## src/rtl/inv_mixcolumn_seq.sv

```systemverilog
// inv_mixcolumn_seq: sequential InvMixColumns over a selectable GF(2^8) field, one column per cycle.
// Define INV_MC_DUAL_COLUMN_EN to process two columns per cycle (halves the CALC phase).
module inv_mixcolumn_seq #(
    parameter logic [8:0] STD_POLY  = 9'h11B,
    parameter logic [8:0] CUST_POLY = 9'h1A9
) (
    input  logic         clk,
    input  logic         rst_n,
    input  logic         indx,
    input  logic         in_valid,
    output logic         in_ready,
    input  logic [127:0] in_data,
    output logic         out_valid,
    input  logic         out_ready,
    output logic [127:0] out_data,
    output logic [1:0]   fsm_state
);
    // Handshake: a transfer occurs on a rising clk edge where valid and ready are both 1;
    // valid never waits on ready, and payload is held stable while valid=1 and ready=0.
    localparam logic [1:0] IDLE = 2'd0;
    localparam logic [1:0] CALC = 2'd1;
    localparam logic [1:0] DONE = 2'd2;

`ifdef INV_MC_DUAL_COLUMN_EN
    localparam int COLS_PER_CYCLE = 2;
    localparam int CNT_W          = 1;
`else
    localparam int COLS_PER_CYCLE = 1;
    localparam int CNT_W          = 2;
`endif
    localparam logic [CNT_W-1:0] CNT_LAST = '1;

    logic [1:0]       state;
    logic [CNT_W-1:0] col_cnt;
    logic [127:0]     data_q;
    logic [127:0]     data_next;
    logic             indx_q;
    logic [8:0]       poly;

    function automatic logic [7:0] xtime(input logic [7:0] b, input logic [8:0] p);
        logic [8:0] s;
        s = {b, 1'b0};
        if (s[8]) s = s ^ p;
        return s[7:0];
    endfunction

    function automatic logic [31:0] inv_col(input logic [31:0] col, input logic [8:0] p);
        logic [7:0] a  [4];
        logic [7:0] m9 [4];
        logic [7:0] mb [4];
        logic [7:0] md [4];
        logic [7:0] me [4];
        logic [7:0] x2, x4, x8;
        logic [31:0] res;
        for (int i = 0; i < 4; i++) begin
            a[i]  = col[31-8*i -: 8];
            x2    = xtime(a[i], p);
            x4    = xtime(x2, p);
            x8    = xtime(x4, p);
            m9[i] = x8 ^ a[i];
            mb[i] = x8 ^ x2 ^ a[i];
            md[i] = x8 ^ x4 ^ a[i];
            me[i] = x8 ^ x4 ^ x2;
        end
        // Row i of the circulant matrix {0E,0B,0D,09} rotated right by i.
        res = '0;
        for (int i = 0; i < 4; i++) begin
            res[31-8*i -: 8] = me[i] ^ mb[(i+1)%4] ^ md[(i+2)%4] ^ m9[(i+3)%4];
        end
        return res;
    endfunction

    assign poly = indx_q ? STD_POLY : CUST_POLY;

    always_comb begin
        data_next = out_data;
        for (int c = 0; c < 4; c++) begin
            if (state == CALC && col_cnt == CNT_W'(c / COLS_PER_CYCLE)) begin
                data_next[127-32*c -: 32] = inv_col(data_q[127-32*c -: 32], poly);
            end
        end
    end

    always_ff @(posedge clk or negedge rst_n) begin
        if (!rst_n) begin
            state    <= IDLE;
            col_cnt  <= '0;
            out_data <= '0;
            data_q   <= '0;
            indx_q   <= 1'b1;
        end else begin
            case (state)
                IDLE: begin
                    if (in_valid) begin
                        data_q <= in_data;
                        indx_q <= indx;
                        state  <= CALC;
                    end
                end
                CALC: begin
                    out_data <= data_next;
                    col_cnt  <= col_cnt + CNT_W'(1);
                    if (col_cnt == CNT_LAST) state <= DONE;
                end
                DONE: begin
                    if (out_ready) state <= IDLE;
                end
                default: state <= IDLE;
            endcase
        end
    end

    // Gated by rst_n so nothing is accepted while reset is still held.
    assign in_ready  = rst_n & (state == IDLE);
    assign out_valid = (state == DONE);
    assign fsm_state = state;

endmodule

```

## config.mk

```make
export PLATFORM = ihp-sg13g2
export DESIGN_NAME = inv_mixcolumn_seq
export DESIGN_NICKNAME = d
export VERILOG_FILES = /design/src/rtl/inv_mixcolumn_seq.sv
export SDC_FILE = /design/constraint.sdc
export NUM_CORES = 1
export LEC_CHECK = 0
export BUFFER_PORTS_ARGS = -buffer_cell sg13g2_buf_2
export CORE_AREA = 25 25 411 222
export DETAILED_ROUTE_END_ITERATION = 8
export DIE_AREA = 0 0 436 247
export GPL_ROUTABILITY_DRIVEN = 1
export PLACE_DENSITY = 0.81
export RECOVER_POWER = 100
export SLEW_MARGIN = 20
export SYNTH_ARGS = -nofsm -noshare
export SYNTH_HDL_FRONTEND = slang
export SYNTH_SLANG_ARGS = --single-unit
```

## constraint.sdc

```tcl
create_clock -name clk -period 3.7 [get_ports clk]
set_clock_uncertainty 0.1 [all_clocks]
set_input_delay 0.37 -clock clk [delete_from_list [all_inputs] [get_ports clk]]
set_output_delay 0.37 -clock clk [all_outputs]
set_load 0.05 [all_outputs]
```

==> results list, run 1 <==
- Clock tree synthesis found a total of approximately 260 sinks.
- Of all cell types, the one taking the most synthesized area is dfrbpq_1.
- The mapped netlist covers ~37000 sq um.
- For this block, the initial DRC count from the detailed router was between 600 and 700.
- Nature of the critical path endpoint: flop
* Number of inserted diodes: 0
- Resized Gates After CTS: 0
- Time the worst path needs with I/O delays and setup: 2.45 ns
- The library cells used most frequently in the layout, excluding fill and tap cells, are xnor2_1 (841), buf_1 (310), dfrbpq_1 (261).
- Clock-pin slew on the worst setup and hold paths: about 0.030 ns
- CTS tree: done
* Startpoint of the most critical hold path: indx
- Entering global routing, the biggest net connects 9 pins.
- Max stage delay on crit path: ~0.21 ns
- OpenSTA, run right after detailed placement, puts the worst setup slack at approximately 1.3 ns.
- The core region is between 70000 and 80000 sq um.
- The worst hold path belongs to the class input port to flop.
- Top area cells in the synthesized netlist: dfrbpq_1 (35%), xnor2_1 (33%), xor2_1 (8.3%)
- In the finished design, the share of the clock period the worst path needs comes to 0.662.
- The longest clock path from root to sink contains 3 buffers.
* Slew at the pin with the worst max-slew slack: roughly 0.63 ns
- Peak fanout along the critical path: 8
- The worst setup path is of the flop to flop kind.
- After floorplanning, the core was divided into 51 placement rows.
- The area growth from synthesis to layout is 9.81%.
- Synthesis produced a netlist whose cell count is 2185.
* Unrepaired setup endpoints after global routing: false
- The netlist uses 20 different library cells.
- Number of max-fanout violations in the final report: 0
* Bufs and invs on worst path: 5
* Clock root cell: buf_16
- Global routing finished with a remaining overflow of 0.
* H-tree depth reported by CTS: 3
- Post-synth top area share: 0.347
- Measured against its own limit, the worst slew margin works out to 0.747.
- Inserted tap cell count: 0
* Outcome: complete, no violations
* Die boundary height: around 250 microns
* Post-detail-place hpwl: between 70000 and 80000 microns
* Detailed-routed wire length on Metal4: 1240 microns
- In the final design database the tool counted ~2600 nets.
- Number of antenna violations at the first check in global routing: 0
- Buffers inserted during clock tree synthesis total between 40 and 50.
* Total Metal3 wirelength after detailed routing: 44800 microns
* Peak clock frequency supported by timing: 408 MHz
* Total negative setup slack: 0 ns
- Global-route usage over all layers: 0.101
- At the end of routability-driven placement, the weighted congestion stood at 0.574.
* Crit path max-delay family: buffers and inverters
- Across the run, the number of max-cap violations was 0.
- Launch point of the worst path: indx_q
- Slowest library cell on the worst path: xor2_1
- At the end of the flow the core is filled with cells to 0.545.
* Pre-antenna DRT Iters: 5
- The signal on the critical path passes through buf_1, buf_1, buf_1, buf_1, buf_1, nor2b_1, a21oi_1, xnor2_1, xnor2_1, xnor2_1, xor2_1, xnor2_1, mux2_1.
- Clock insertion delay at the later pin of the skew report: approximately 0.27 ns
- Setup-violating endpoint count in the final report: 0
- The die covers approximately 110000 sq um.
- Hold Fails Final Rpt: 0
- The count of buffers added on input and output ports is roughly 260.
- Residual DRC count: 0
- The initial utilization of the core area, before any placement, comes to 0.496.
- The worst register-to-register path begins at indx_q.
- For this run, the number of Yosys warnings is 1.
- DR WL/cell: 34.8 microns
* Post-CTS setup repair buffer count: 0
- After filler insertion, the fill cell instance count of the layout stands at 4057.
- STA classifies the critical path startpoint as a flop.
- Of the cells placed in the final design, the portion with a size suffix greater than 1 is 0.0743.
* Wire length of the first global-routing pass: between 100000 and 150000 microns
- The library cell used most frequently in the layout, excluding fill and tap cells, is xnor2_1.
- The routed design has approximately 85000 microns of wire.
- Number of register bits inferred by synthesis: between 200 and 300
* Post-DRT Antenna Nets: 0
- The total count of max-transition violations in the final report was 0.
- The via count of the first global-routing pass came to 16400.
* Library cell appearing most often on the critical path: buf_1
* Die width: between 400 and 500 microns
* Metal2 wire length: roughly 39000 microns
* Sequential fraction of the synthesis area: 0.347
- Data arrival time of the critical path: between 2 and 3 ns
* Number of nets produced by synthesis: ~2300
- Hold buffer count at CTS: 0
- between 200 and 300 I/O pins were placed.
- Via total after detailed routing: between 10000 and 15000
- Setup slack of the critical path after layout: 1.25 ns
* Required time at the worst-slack endpoint: 3.75 ns
- In the routed layout, each cell is associated on average with a via count of just under 6.
* Mean cell area of the mapped netlist: around 17 sq um
==> worst register-to-register path: stages, from the launching register on <==
cell and delay [ns]:
dfrbpq_1 0.19, buf_1 0.19, buf_1 0.20, buf_1 0.18, buf_1 0.18, buf_1 0.16, nor2b_1 0.07, a21oi_1 0.15
xnor2_1 0.18, xnor2_1 0.14, xnor2_1 0.13, xor2_1 0.21, xnor2_1 0.14, mux2_1 0.12
==> synth_stat cells <==
cell / count
a21o_1: 2
a21oi_1: 46
and2_1: 4
buf_1: 141
buf_2: 59
buf_4: 12
buf_8: 14
dfrbpq_1: 261
inv_1: 4
mux2_1: 149
nand2_1: 198
nand2_2: 2
nand2b_1: 10
nand3_1: 2
nor2_1: 49
nor2b_1: 34
o21ai_1: 145
or2_1: 1
xnor2_1: 841
xor2_1: 211
==> worst paths after layout <==
check | to | slack (ns) | depth (start not counted)
max | out_data[116] | 1.25 | 13
min | indx_q | 0.16 | 2
max reg2reg | out_data[116] | 1.25 | 13
min reg2reg | out_data[78] | 0.18 | 2
max in group asynchronous | out_data[73] | 1.99 | 5
min in group asynchronous | out_data[21] | 0.52 | 1
==> flip-flops by register name (all words and copies together), names as in the netlist <==
name / cells
data_q: 128
out_data: 128
fsm_state: 2
col_cnt: 2
indx_q: 1
==> through the flow <==
| step | hold slack, ns | std cells | cell area (sq um) |
|---|---|---|---|
| floorplan | 0.226 | 2185 | 36900 |
| CTS | 0.105 | 2450 | 40700 |
| detailed placement | 0.175 | 2400 | 38500 |
| global route | 0.114 | 2450 | 40500 |
| finish | 0.159 | 2450 | 40500 |
| global placement | 0.171 | 2400 | 38500 |
==> routing by layer <==
layer | global-route usage | vias to the layer above | part of all wire
Metal1 | - | 7518 | -
Metal2 | 0.207 | 6854 | 0.45
Metal3 | 0.195 | 200 | 0.53
Metal4 | 0.000814 | 26 | 0.014
Metal5 | 0.00173 | - | 0.0052
==> logic make-up (layout without fill, tap and decap cells) <==
group                     count (synthesis)  in the layout  share of synthesized area
buffers and inverters                   230            495                     0.0565
muxes                                   149            149                     0.0733
and+or+nand+nor                         300            300                     0.0617
xor gates and xnor gates               1052           1052                      0.414
AOI/OAI and AO/OA                       193            193                     0.0477
DFF                                     261            261                      0.347
==> area by class of cell <==
type,instances,area [sq um],area share
timing repair buffer,441,3440,0.0849
inverter,4,21.8,0.000538
clock buffer,50,2250,0.0555
sequential,261,12800,0.316
multi-input combinational,1694,22000,0.543
Power of run 1 is not shown: default switching activity piles up to over one toggle a cycle in this logic, so the estimate is an artifact.
==> run 2, diff against run 1 <==
Clock period 3.7 ns to 2.4 ns, I/O delays scaled along.
==> results list, run 2 (synthesized netlist as in run 1, its figures left out) <==
- Clock insertion delay at the later pin of the skew report: 0.27 ns (about the same)
* Number of inserted diodes: 0 (unchanged)
- The number of clock buffers inserted by TritonCTS was 42 (unchanged).
- Wire length of the first global-routing pass: 129000 microns (+2.7%)
- Global-route usage over all layers: 0.104 (+0.00268)
- DR WL/cell: 35.1 microns (+0.87%)
* Max-slew violation count: 0 (unchanged)
* DR iter-0 viols: 914 (+34%)
* Number of violations of the max-capacitance limit: 0 (unchanged)
* Inserted tap cell count: 0 (unchanged)
* Setup slack of the critical path after layout: 0.213 ns (-1.04 ns)
* Total negative setup slack: 0 ns (unchanged)
- The pin count of the biggest net entering global routing came to 9 (unchanged).
* Peak clock frequency supported by timing: 457 MHz (+12%)
- The total overflow reported by the global router came to 0 (unchanged).
* Slew headroom: 0.771 (+0.0234)
- Ratio of cells with drive above 1 in the final layout: 0.0754 (+0.00106)
- Die boundary height: 247 microns (unchanged)
- Total number of placement rows: 51 (unchanged)
- Setup repair after global routing left no endpoint under its margin.
* Most common cell after layout, fill and taps aside: xnor2_1
* Worst setup slack before clock tree synthesis: 0.367 ns (-0.960 ns)
- Post-detail-place hpwl: 72900 microns (+1.4%)
* Data arrival time of the critical path: 2.22 ns (-0.28 ns)
- The post-layout net count came to 2622 (+1.7%).
- Post-Route WL: 87500 microns (+2.7%)
* Via total after detailed routing: 15100 (+3.2%)
- The largest fanout of any net on the critical path was 8 (unchanged).
* Residual DRC count: 0 (unchanged)
* Via density per instance: 6.04 (+1.3%)
- Fill cell instance count of the final layout: 4005 (-1.3%)
* Required time at the worst-slack endpoint: 2.43 ns (-1.32 ns)
- Hold crit path type: input port to flop
- Die width: 436 microns (unchanged)
* Outcome: complete, no violations
- The number of nets still failing antenna checks after routing came to 0 (unchanged).
* Boundary Pins: 265 (unchanged)
- The clock sink count is 261 (unchanged).
- Registers with the most flip-flops: data_q: 128 flops, out_data: 128 flops
- Nature of the critical path endpoint: flop
- The number of failing setup endpoints in the final timing report came to 0 (unchanged).
* Period utilization: 0.911 (+0.249)
* Time the worst path needs with I/O delays and setup: 2.19 ns (-0.262 ns)
- Layout overhead on the synthesized area: 10.8%
* Initial Utilization: 0.496 (unchanged)
* Number of max-fanout violations in the final report: 0 (unchanged)
- Clock-pin slew on the worst setup and hold paths: 0.03 ns (about the same)
- The weighted congestion at the end of routability-driven global placement is 0.587 (+2.4%).
* # port buffers: 264 (unchanged)
- Leaving out fill and tap cells, the most frequent cells in the layout are xnor2_1 (841), buf_1 (348), dfrbpq_1 (261).
- The actual slew at the worst max-slew pin was 0.575 ns (-0.0587 ns).
* Clock root cell: buf_16
- The core box area was 74300 sq um (unchanged).
* CTS tree: done
* H-tree depth reported by CTS: 3 (unchanged)
- STA classifies the critical path startpoint as a flop.
* Vias in the first global route: 16500 (+0.49%)
* Number of antenna violations at the first check in global routing: 0 (unchanged)
* Type of the worst setup path: flop to flop
* Die outline area: 108000 sq um (unchanged)
- Pre-antenna DRT Iters: 4 (-1)
- The maximum count of clock buffers along a single path is 3 (unchanged).
* Hold Fails Final Rpt: 0 (unchanged)
run 2: what timing repair did:
action / CTS / global route
setup buffers: 0 / 0
hold endpoints to repair: 1 / 0
resized for setup: 0 / 0
hold buffers: 1 / 0
run 2: metrics by stage:
| step | hold WS [ns] | utilization | instance area, sq um | cells |
|---|---|---|---|---|
| 2_1_floorplan | 0.222 | - | 36900 | 2185 |
| 3_3_place_gp | 0.171 | 0.524 | 38900 | 2444 |
| 3_5_place_dp | 0.176 | 0.524 | 38900 | 2444 |
| 4_1_cts | 0.00559 | 0.554 | 41200 | 2495 |
| 5_1_grt | 0.0101 | 0.550 | 40900 | 2495 |
| 6_report | 0.0574 | 0.550 | 40900 | 2495 |
run 2: area by class of cell:
cell class	instances	area, sq um	share of cell area
Multi-Input combinational cell	1694	22000	0.539
Sequential cell	261	12800	0.313
Timing Repair Buffer	486	3800	0.0930
Clock buffer	50	2250	0.0550
Inverter	4	21.8	0.000533
run 2: path summary, 6_finish.rpt:
kind	start	endpoint	slack (ns)	cells after the start
max in group asynchronous	rst_n	data_q[64]	0.95	5
max	data_q[87]	out_data[91]	0.21	8
min reg2reg	out_data[16]	out_data[16]	0.18	2
max reg2reg	data_q[87]	out_data[91]	0.21	8
min in group asynchronous	rst_n	data_q[49]	0.48	2
min	in_data[49]	data_q[49]	0.06	2
run 2: critical path: stages, from the launching register on:
cell,delay [ns]
dfrbpq_1,0.33
buf_1,0.32
xnor2_1,0.35
xnor2_1,0.17
xnor2_1,0.12
xnor2_1,0.13
xnor2_1,0.24
xnor2_1,0.15
o21ai_1,0.12
run 2: routing by layer:
layer   share of wire  global-route usage  vias to the layer above  wire length, microns
Metal1              -                   -                     7605                     -
Metal2           0.46               0.215                     7082                 39900
Metal3           0.52               0.199                      333                 45400
Metal4          0.020            0.000969                       38                  1770
Metal5         0.0058             0.00129                        -                   510
Power of run 2 is left out for the same reason.
==> run 3, diff against run 2 <==
Settings changed: CORE_AREA 25 25 411 222 to 25 25 377 205, DIE_AREA 0 0 436 247 to 0 0 402 230, PLACE_DENSITY 0.81 to 0.93, SETUP_SLACK_MARGIN set to 0.5.
==> results list, run 3 (synthesized netlist as in run 1, its figures left out) <==
- Outcome: complete, no violations
* # port buffers: 264 (unchanged)
- Overall overflow remaining after global route: 0 (unchanged)
- Max-slew violation count: 0 (unchanged)
- The initial cell density of the core was 0.591 (+0.0945).
- The arrival time at the worst endpoint came to 2.18 ns (-0.04 ns).
* Nature of the critical path endpoint: flop
* Slew headroom: 0.827 (+0.0561)
* Metal2 wire length: 42500 microns (+6.5%)
- Finished Layout Cells: 2595 (+4.0%)
- The max-capacitance violation count is 0 (unchanged).
- TritonCTS built the clock tree.
* Total Metal3 wirelength after detailed routing: 46200 microns (+1.7%)
- Peak fanout along the critical path: 8 (unchanged)
* Registers with the most flip-flops: data_q: 128 flops, out_data: 128 flops
- Total negative setup slack: 0 ns (unchanged)
* Fill cell instance count of the final layout: 2892 (-28%)
- The post-layout net count was 2722 (+3.8%).
- Inserted tap cell count: 0 (unchanged)
- The worst endpoint required time was 2.45 ns (+0.02 ns).
* Wire length of the first global-routing pass: 133000 microns (+3.1%)
* Most common cell after layout, fill and taps aside: xnor2_1
- The via density per instance is 6.30 (+4.4%).
* Via total after detailed routing: 16400 (+8.6%)
* Worst hold margin: 0.0509 ns (-0.00655 ns)
- Setup-violating endpoint count in the final report: 0 (unchanged)
- The final worst slack was 0.270 ns (+0.0579 ns).
* Unrepaired setup endpoints after global routing: true
- Type of the worst setup path: flop to flop
- Placed Instances: 2443 (-0.041%)
- The number of placement rows came to 47 (-7.8%).
* Max stage delay on crit path: 0.32 ns (-0.03 ns)
- DR WL/cell: 36.5 microns (+4.1%)
- Number of max-fanout violations in the final report: 0 (unchanged)
- Global-route usage over all layers: 0.127 (+0.0234)
- Slowest library cell on the worst path: dfrbpq_1
* Die boundary height: 230 microns (-6.9%)
* Clock root cell: buf_16
- The worst hold path belongs to the class input port to flop.
- Ratio of cells with drive above 1 in the final layout: 0.0906 (+0.0152)
- Number of inserted diodes: 0 (unchanged)
- Post-DRT Antenna Nets: 0 (unchanged)
* Layout overhead on the synthesized area: 13.4%
* Residual DRC count: 0 (unchanged)
- The die span in x is 402 microns (-7.8%).
- The routed wire length came to 94800 microns (+8.2%).
- In this design, the critical path's most frequently occurring cell is xnor2_1.
- Core Region: 62400 sq um (-16%)
- Worst setup slack before clock tree synthesis: 0.308 ns (-0.0597 ns)
- Bufs and invs on worst path: 3 (+2)
- Slew at the pin with the worst max-slew slack: 0.434 ns (-0.141 ns)
* Post-detail-place hpwl: 75800 microns (+3.9%)
- The sum of Metal4 wire segment lengths after detailed routing came to 4660 microns (+160%).
- Boundary Pins: 265 (unchanged)
- The clock latency of the later-clocked register in the worst-skew pair was 0.27 ns (about the same).
- The number of H-tree levels is 3 (unchanged).
* Most frequent cells in the layout: xnor2_1 (841), buf_1 (410), dfrbpq_1 (256)
- Peak clock frequency supported by timing: 470 MHz (+2.7%)
- Time the worst path needs with I/O delays and setup: 2.13 ns (-0.0579 ns)
* Clock-pin slew on the worst setup and hold paths: 0.02 ns (about the same)
- The share of the clock period used by the worst path after layout came to 0.887 (-0.0241).
- Die outline area: 92500 sq um (-14%)
- Startpoint type of the worst setup path: flop
- Traced cell by cell, the critical path runs through buf_1, buf_4, buf_1, a21oi_1, xnor2_1, xor2_1, xnor2_1, xnor2_1, xnor2_1, mux2_1.
- The pin count of the biggest net entering global routing came to 9 (unchanged).
* Vias in the first global route: 16800 (+1.9%)
- The kind of cell with the highest combined delay along the critical path is XOR/XNOR gates.
* Number of clock sinks: 261 (unchanged)
- The weighted congestion at the end of routability-driven global placement came to 0.606 (+3.1%).
- DR iter-0 viols: 1092 (+19%)
- The number of antenna violations at the first check in global routing came to 0 (unchanged).
- The detailed-routing iteration count for the pre-antenna-repair pass is 5 (+1).
- TritonCTS buffer count: 42 (unchanged)
* Number of buffers on the longest clock path: 3 (unchanged)
- Hold Fails Final Rpt: 0 (unchanged)
-- run 3: path summary, 6_finish.rpt --
path	startpoint	end	slack, ns	cells past startpoint
min reg2reg	out_data[40]	out_data[40]	0.18	2
max reg2reg	indx_q	out_data[20]	0.27	10
min	indx	indx_q	0.05	2
max	indx_q	out_data[20]	0.27	10
min in group asynchronous	rst_n	data_q[104]	0.54	2
max in group asynchronous	rst_n	out_data[125]	0.98	4
-- run 3: cell type report --
| cell class | instances | area (sq um) | area share |
|---|---|---|---|
| Clock buffer | 50 | 2250 | 0.0537 |
| Inverter | 4 | 21.8 | 0.000521 |
| Multi-Input combinational cell | 1694 | 22000 | 0.527 |
| Sequential cell | 261 | 12800 | 0.306 |
| Timing Repair Buffer | 586 | 4720 | 0.113 |
-- run 3: per-layer routing --
metal   track usage  up-vias  share of wire
Metal1            -     7807              -
Metal2        0.269     7691           0.45
Metal3        0.235      752           0.49
Metal4      0.00372      102          0.049
Metal5      0.00446        -          0.015
-- run 3: per-stage QoR --
step | util | cell area [sq um]
after detailed placement | 0.622 | 38800
after floorplan | - | 36900
after global routing | 0.670 | 41800
after global placement | 0.622 | 38800
after CTS | 0.661 | 41300
final | 0.670 | 41800
-- run 3: timing repair --
action / 4_1_cts / 5_1_grt
setup buffers: 21 / 80
endpoints found under the setup margin: 74 / 88
hold endpoints to repair: 1 / 0
hold buffers: 1 / 0
pin swaps: 20 / 79
resized for setup: 11 / 53
-- run 3: worst register-to-register path: stages (launching register included) --
cell and delay (ns):
dfrbpq_1 0.32, buf_1 0.20, buf_4 0.16, buf_1 0.13, a21oi_1 0.12, xnor2_1 0.15, xor2_1 0.19, xnor2_1 0.19
xnor2_1 0.21, xnor2_1 0.14, mux2_1 0.11
Power of run 3 is left out for the same reason.
